## src/rtl/mul_div_unit.sv

```systemverilog
// Iterative MIPS multiply/divide unit: shift-add multiply and restoring divide,
// one result bit per clock, with HI/LO registers and MTHI/MTLO write ports.
module mul_div_unit #(
  parameter int WIDTH = 32,
  parameter int CNT_W = 6
) (
  input  logic             clk,
  input  logic             reset_n,
  input  logic             start,
  input  logic [1:0]       op,
  input  logic [WIDTH-1:0] a,
  input  logic [WIDTH-1:0] b,
  input  logic             hi_we,
  input  logic             lo_we,
  input  logic [WIDTH-1:0] wdata,
  output logic             busy,
  output logic             done,
  output logic             div_by_zero,
  output logic [WIDTH-1:0] hi,
  output logic [WIDTH-1:0] lo
);

  typedef enum logic [1:0] {S_IDLE = 2'd0, S_CALC = 2'd1, S_FIX = 2'd2} state_t;

  localparam logic [WIDTH-1:0]   ZERO     = {WIDTH{1'b0}};
  localparam logic [WIDTH-1:0]   ONES     = {WIDTH{1'b1}};
  localparam logic [CNT_W-1:0]   CNT_LAST = CNT_W'(WIDTH - 1);
  localparam logic [2*WIDTH-1:0] ONE2     = (2*WIDTH)'(1);

  function automatic logic [WIDTH-1:0] neg_if(input logic [WIDTH-1:0] v, input logic neg);
    if (neg) begin
      return ~v + {{(WIDTH-1){1'b0}}, 1'b1};
    end else begin
      return v;
    end
  endfunction

  state_t             state_q, state_d;
  logic [CNT_W-1:0]   cnt_q, cnt_d;
  logic               is_div_q, is_div_d;
  logic               sign_a_q, sign_a_d;
  logic               sign_b_q, sign_b_d;
  logic               dz_q, dz_d;
  logic [WIDTH-1:0]   opnd_q, opnd_d;
  logic [2*WIDTH-1:0] acc_q, acc_d;
  logic [WIDTH-1:0]   hi_q, hi_d;
  logic [WIDTH-1:0]   lo_q, lo_d;
  logic               busy_q, busy_d;
  logic               done_q, done_d;
  logic               dbz_q, dbz_d;

  logic               sa_s, sb_s;
  logic [WIDTH-1:0]   mag_a_s, mag_b_s;
  logic [WIDTH:0]     mul_sum_s;
  logic [WIDTH:0]     div_shift_s;
  logic [WIDTH:0]     div_diff_s;
  logic               div_ge_s;
  logic [2*WIDTH-1:0] step_s;
  logic [2*WIDTH-1:0] prod_s;
  logic [WIDTH-1:0]   quo_s, rem_s;

  // Operand conditioning, one iteration step and the final sign fix-up.
  always_comb begin
    sa_s        = op[0] & a[WIDTH-1];
    sb_s        = op[0] & b[WIDTH-1];
    mag_a_s     = neg_if(a, sa_s);
    mag_b_s     = neg_if(b, sb_s);
    mul_sum_s   = {1'b0, acc_q[2*WIDTH-1:WIDTH]} + {1'b0, (acc_q[0] ? opnd_q : ZERO)};
    div_shift_s = {acc_q[2*WIDTH-1:WIDTH], acc_q[WIDTH-1]};
    div_diff_s  = div_shift_s - {1'b0, opnd_q};
    div_ge_s    = (div_shift_s >= {1'b0, opnd_q});
    // Remainder always fits WIDTH bits since it stays below the divisor.
    if (is_div_q) begin
      step_s = {(div_ge_s ? div_diff_s[WIDTH-1:0] : div_shift_s[WIDTH-1:0]),
                acc_q[WIDTH-2:0], div_ge_s};
    end else begin
      step_s = {mul_sum_s, acc_q[WIDTH-1:1]};
    end
    if (sign_a_q ^ sign_b_q) begin
      prod_s = ~acc_q + ONE2;
    end else begin
      prod_s = acc_q;
    end
    quo_s = neg_if(acc_q[WIDTH-1:0], sign_a_q ^ sign_b_q);
    rem_s = neg_if(acc_q[2*WIDTH-1:WIDTH], sign_a_q);
  end

  // Next-state and register-update logic for IDLE/CALC/FIX.
  always_comb begin
    state_d  = state_q;
    cnt_d    = cnt_q;
    is_div_d = is_div_q;
    sign_a_d = sign_a_q;
    sign_b_d = sign_b_q;
    dz_d     = dz_q;
    opnd_d   = opnd_q;
    acc_d    = acc_q;
    hi_d     = hi_q;
    lo_d     = lo_q;
    busy_d   = busy_q;
    done_d   = 1'b0;
    dbz_d    = 1'b0;
    case (state_q)
      S_IDLE: begin
        if (hi_we) begin
          hi_d = wdata;
        end else begin
          hi_d = hi_q;
        end
        if (lo_we) begin
          lo_d = wdata;
        end else begin
          lo_d = lo_q;
        end
        if (start) begin
          busy_d   = 1'b1;
          cnt_d    = {CNT_W{1'b0}};
          is_div_d = op[1];
          sign_a_d = sa_s;
          sign_b_d = sb_s;
          if (op[1] && (b == ZERO)) begin
            // Divide by zero skips the iteration; FIX publishes {a, all-ones}.
            state_d = S_FIX;
            dz_d    = 1'b1;
            opnd_d  = ZERO;
            acc_d   = {a, ONES};
          end else if (op[1]) begin
            state_d = S_CALC;
            dz_d    = 1'b0;
            opnd_d  = mag_b_s;
            acc_d   = {ZERO, mag_a_s};
          end else begin
            state_d = S_CALC;
            dz_d    = 1'b0;
            opnd_d  = mag_a_s;
            acc_d   = {ZERO, mag_b_s};
          end
        end else begin
          state_d = S_IDLE;
        end
      end
      S_CALC: begin
        acc_d = step_s;
        if (cnt_q == CNT_LAST) begin
          state_d = S_FIX;
          cnt_d   = {CNT_W{1'b0}};
        end else begin
          cnt_d   = cnt_q + {{(CNT_W-1){1'b0}}, 1'b1};
        end
      end
      S_FIX: begin
        state_d = S_IDLE;
        busy_d  = 1'b0;
        done_d  = 1'b1;
        if (dz_q) begin
          hi_d  = acc_q[2*WIDTH-1:WIDTH];
          lo_d  = acc_q[WIDTH-1:0];
          dbz_d = 1'b1;
        end else if (is_div_q) begin
          hi_d  = rem_s;
          lo_d  = quo_s;
        end else begin
          hi_d  = prod_s[2*WIDTH-1:WIDTH];
          lo_d  = prod_s[WIDTH-1:0];
        end
      end
      default: begin
        state_d = S_IDLE;
        busy_d  = 1'b0;
        cnt_d   = {CNT_W{1'b0}};
      end
    endcase
  end

  // State and result registers; reset discards any operation in flight.
  always_ff @(posedge clk or negedge reset_n) begin
    if (!reset_n) begin
      state_q  <= S_IDLE;
      cnt_q    <= {CNT_W{1'b0}};
      is_div_q <= 1'b0;
      sign_a_q <= 1'b0;
      sign_b_q <= 1'b0;
      dz_q     <= 1'b0;
      opnd_q   <= ZERO;
      acc_q    <= {2*WIDTH{1'b0}};
      hi_q     <= ZERO;
      lo_q     <= ZERO;
      busy_q   <= 1'b0;
      done_q   <= 1'b0;
      dbz_q    <= 1'b0;
    end else begin
      state_q  <= state_d;
      cnt_q    <= cnt_d;
      is_div_q <= is_div_d;
      sign_a_q <= sign_a_d;
      sign_b_q <= sign_b_d;
      dz_q     <= dz_d;
      opnd_q   <= opnd_d;
      acc_q    <= acc_d;
      hi_q     <= hi_d;
      lo_q     <= lo_d;
      busy_q   <= busy_d;
      done_q   <= done_d;
      dbz_q    <= dbz_d;
    end
  end

  assign busy        = busy_q;
  assign done        = done_q;
  assign div_by_zero = dbz_q;
  assign hi          = hi_q;
  assign lo          = lo_q;

endmodule
```

## config.mk

```make
export PLATFORM = asap7
export DESIGN_NAME = mul_div_unit
export DESIGN_NICKNAME = d
export VERILOG_FILES = /design/src/rtl/mul_div_unit.sv
export SDC_FILE = /design/constraint.sdc
export NUM_CORES = 1
export LEC_CHECK = 0
export BUFFER_PORTS_ARGS = -buffer_cell BUFx2_ASAP7_75t_R
export CAP_MARGIN = 5
export CORE_UTILIZATION = 42
export CORNER = WC
export CTS_BUF_LIST = BUFx8_ASAP7_75t_R
export CTS_CLUSTER_SIZE = 20
export DETAILED_ROUTE_END_ITERATION = 7
export GPL_TIMING_DRIVEN = 0
export PLACE_DENSITY = 0.72
export SLEW_MARGIN = 20
export SYNTH_ARGS = -nofsm -noshare
export SYNTH_HDL_FRONTEND = slang
export SYNTH_SLANG_ARGS = --single-unit
```

## constraint.sdc

```tcl
# times in ps, capacitances in fF
create_clock -name clk -period 1890 [get_ports clk]
set_input_delay 189 -clock clk [delete_from_list [all_inputs] [get_ports clk]]
set_output_delay 189 -clock clk [all_outputs]
set_load 1 [all_outputs]
```

After elaboration in Yosys (flattened, before gate mapping). Cells that the tools add are included.

Input port bits: 103. Output and inout bits: 67. Register bits: 175. Logic and storage cells: 85.

Multiplexer cells: 35. Equal/unequal tests: 7. Reductions and logical operators: 11. Add/sub/neg operators: 8. Bitwise gates (word level): 10. Magnitude comparators: 1.

Operator list (number): 2-to-1 mux 32 bit (15); 2-to-1 mux 64 bit (4); adder 32 x 1 -> 32 bit (second input constant) (4); NOT 32 bit (4); one-hot mux 32 bit (2 select lines) (2); one-hot mux 64 bit (2 select lines) (1); adder 64 x 1 -> 64 bit (second input constant) (1); NOT 64 bit (1); adder 32 x 32 -> 33 bit (1); greater-or-equal comparator 33 x 32 -> 1 bit (1); zero test 32 bit (1); subtractor 32 bit (1); one-hot mux 6 bit (3 select lines) (1); 2-to-1 mux 6 bit (2); AND reduction 2 bit (6); != test 2 bit (second input constant) (4); adder 6 x 1 -> 6 bit (second input constant) (1); equality test 6 x 5 -> 1 bit (second input constant) (1); 2-to-1 mux 2 bit (3); 2-to-1 mux 1 bit (5); one-hot mux 2 bit (2 select lines) (1); nonzero test 2 bit (2); bitwise AND 1 bit (2); equality test 2 x 1 -> 1 bit (second input constant) (1); 6 further kinds (7).

Depth between registers and ports, before layout.
Word-level depth: 7. Mapped depth: 19. Mapped depth without buffers: 12.

Least setup slack after synthesis. OpenSTA, ideal clock, no wires.

Path kind: reg-to-reg. Start: reg acc_q[0]. End: reg acc_q[61]. Arrival time: 936.9 ps. Library setup time: 40.2 ps. Cell stages (with the launch flop): 19. Path slack: 912.9 ps. Cell sequence: DFFASRHQNx1 > BUFx3 > BUFx3 > BUFx3 > BUFx2 > BUFx2 > BUFx2 > OR3x1 > FAx1 > INVx1 > OR4x1 > OA21x2 > AO211x2 > AO33x2 > OA21x2 > OR5x1 > OA211x2 > OA31x2 > OAI22x1.

Cells in the longest elaborated chain, start to end: 4.

RTL lines: start, declared (RTL line 45) `logic [2*WIDTH-1:0] acc_q, acc_d;`; start signal, assigned (RTL line 185) `acc_q <= {2*WIDTH{1'b0}};`; 2-to-1 mux 32 bit (RTL line 68) `mul_sum_s = {1'b0, acc_q[2*WIDTH-1:WIDTH]} + {1'b0, (acc_q[0] ? opnd_q : ZERO)};`; adder 32 x 32 -> 33 bit (RTL line 68); 2-to-1 mux 64 bit (RTL line 73) `if (is_div_q) begin`; one-hot mux 64 bit (2 select lines) (RTL line 103) `case (state_q)`.

Every way passes these cells. A chain may end at the register's enable or synchronous reset.

Worst setup path after layout. Ends and elaborated chain as after synthesis.

==> impl_metrics.ini <==
[synth]
ys_seq_area_frac = 0.223
synth_top_area_frac = 0.223
yosysUniqueCellTypes = 43
synthArstFlopShare = 1.00
synth_area_leaders = DFFASRHQNx1, XNOR2x2, AO21x1, OA211x2, NAND2x1
ys.flop_type = DFFASRHQNx1
ys_seq_elements = 175
yosys.area.top_type = DFFASRHQNx1
avgSynthCellArea_sq_um = 0.121
netlist_instances = 2461
ys_warn_count = 1
netlist_area_sq_um = 298

[final_layout]
final_layout_size_suffix_gt1_frac = 0.433
fillerInstances = 3564
areaGrowthSynthToFinish_pct = 11.5
antenna_cells = 0
fin_nets = 2930
utilization = 0.472
fin_area_sq_um = 332
instances_no_fill = 3084
final_cell_mix = BUFx2, AO21x1, XNOR2x2
final_common_cell = BUFx2

[clocking]
clockRootBuffer = BUFx8
clk_latency_ps = 111
clock-sinks = 175
postCtsHoldBufs = 0
cts_post_setup_buffers_inserted = 0
cts_made_buffers = 17
path_clk_slew_ps = 33
post_cts_resized = 0
cts_tree = done
clockBufferDepth = 2
h-tree-depth = 4

[route]
ant_nets = 0
vias_per_cell = 8.90
drt_iter0_drc = 876
drc = 0
dr.pass1.iters = 7
vias = 27500
drt-total-wl_um = 10300
wl_per_cell_um = 3.33

[critical_path]
worstReg2RegStart = acc_q[0]$_DFFE_PN0P_
path_class = flop to flop
crit_chain = BUFx3 -> BUFx3 -> BUFx3 -> BUFx2 -> BUFx2 -> BUFx2 -> OR3x1 -> FAx1 -> INVx1 -> AO21x1 -> AO221x1 -> AO211x2 -> AO33x2 -> OA21x2 -> OR5x1 -> OA211x2 -> OA31x2 -> OAI22x1
start_kind = flop
worst-endpoint-arrival_ps = 1204
cpPeakStageDelay_ps = 89
reg2reg_depth = 18
slowest_stage = DFFASRHQNx1
endpoint_kind = flop
cp.required_ps = 1959
cp-startpoint = acc_q[0]$_DFFE_PN0P_
cp_max_fo = 10

[power]
intPower_mw = 0.655
sw_frac_of_total = 0.466
switchingPower_mw = 0.574
powerDensity_mw_per_mm2 = 3710
total_power_mw = 1.23
irDropWorstVdd_mv = 1.28
p_leak_nw = 3320
p_comb_frac = 0.789
power_frac_seq = 0.155
p_clk_frac = 0.056

[sta]
finalHoldViolations = 0
fmax_mhz = 881
setup-tns-final_ps = 0
fin_crit_sh = 0.601
max_slew_margin = 0.528
holdWs_ps = 81.8
finalClockSkew_ps = 14.9
fin_crit_ps = 1135
setup_viol = 0
setup_slack_ps = 755
tightest_slew_ps = 151
grt_setup_unrepaired = no
final_max_slew_viol_count = 0

[place]
dpl.cell_count = 3052
io_buffer_count = 168
place_congestion = 0.688
dp_slack_ps = 785
hpwlAfterDp_um = 8280
post_dp_cell_area_sq_um = 326

[global_route]
grt_max_degree = 52
grt-ovfl-total = 0
grtUsageTotal = 0.145
grt_pass1_wl_um = 14500
first_global_vias = 23200

[die]
io_pins = 170
rows = 98
dieArea_sq_um = 819
die_h_um = 28.6
die_w_um = 28.6
core_area_sq_um = 703
initial_core_util = 0.424

[outcome]
status = complete, no violations

[hold_path]
hold_path_class = input pin to asynchronous set/reset pin

[job]
drv_cap = 0
## Yosys cell counts (all sizes together), types with 2 or more instances
master	n
AO21	251
OA31	11
NOR3	5
OR5	22
OR3	98
FA	2
XOR2	33
XNOR2	222
AND2	124
INV	176
BUF	208
OA211	167
DFFASRHQN	175
OR4	39
AOI21	80
AND5	22
OA33	3
MAJ	27
AOI211	3
OAI22	17
OR2	86
AO33	2
AOI221	3
AO32	22
AO22	20
AOI22	8
OA21	129
AND4	45
NAND2	198
AND3	82
OA22	9
OAI21	55
AO31	2
AO221	33
NOR2	78
## kinds of logic (layout without fill, tap and decap cells)
family | Yosys count | in the layout | synth area share
other | 1 | 175 | 0.000147
xor gates and xnor gates | 255 | 255 | 0.137
adders and majority gates | 29 | 29 | 0.0133
buffers and inverters | 384 | 587 | 0.0772
DFF | 175 | 175 | 0.223
and+or+nand+nor | 800 | 800 | 0.245
AOI/OAI and AO/OA | 817 | 817 | 0.304
## power by group through the flow
stage	logic (mW)	registers, mW	clock network, mW
6_report	0.973	0.191	0.0694
3_5_place_dp	0.949	0.192	0
3_3_place_gp	0.940	0.192	0
4_1_cts	0.952	0.190	0.0694
5_1_grt	0.994	0.193	0.0726
2_1_floorplan	0.786	0.183	0
## flip-flops by register name (all words and copies together) (netlist names)
name	flops
acc_q	64
div_by_zero	1
sign_a_q	1
done	1
opnd_q	32
dz_q	1
lo	32
state_q	2
hi	32
is_div_q	1
sign_b_q	1
cnt_q	6
busy	1
## critical path, delay by kind of cell (launching register included)
kind	cells	cell delay (ps)
buf+inv	7	414
compound gates	8	394
fa+ha+maj	1	57
flops	1	89
simple gates	2	129
## cell type report
class | count | area [sq um] | area share
plain buffers | 208 | 15.3 | 0.0460
clock buffers | 18 | 3.15 | 0.00948
clock inverters | 14 | 2.70 | 0.00812
inverters | 176 | 7.70 | 0.0232
multi-input cells | 1901 | 208 | 0.628
flip-flops and latches | 175 | 66.3 | 0.200
well taps | 246 | 7.17 | 0.0216
tie cells | 175 | 7.65 | 0.0231
repair buffers | 171 | 13.7 | 0.0411
## layer usage
| layer | up-vias | routed length (um) | global-route usage |
|---|---|---|---|
| M4 | 342 | 1710 | 0.0590 |
| M7 | - | 9 | 0.00102 |
| M1 | 9259 | - | - |
| M3 | 2979 | 4830 | 0.287 |
| M5 | 18 | 445 | 0.0442 |
| M6 | 4 | 11 | 0.0000750 |
| M2 | 14900 | 3260 | 0.321 |
## path summary, 6_finish.rpt
kind	slack [ps]	endpoint
worst max-delay path	755	acc_q[61]$_DFFE_PN0P_
worst min-delay path	82	lo[11]$_DFFE_PN0P_
worst max register to register	755	acc_q[61]$_DFFE_PN0P_
worst min register to register	91	cnt_q[4]$_DFFE_PN0P_
max in group asynchronous	1572	acc_q[39]$_DFFE_PN0P_
min in group clk	91	cnt_q[4]$_DFFE_PN0P_
(Power assumes the default switching activity.)
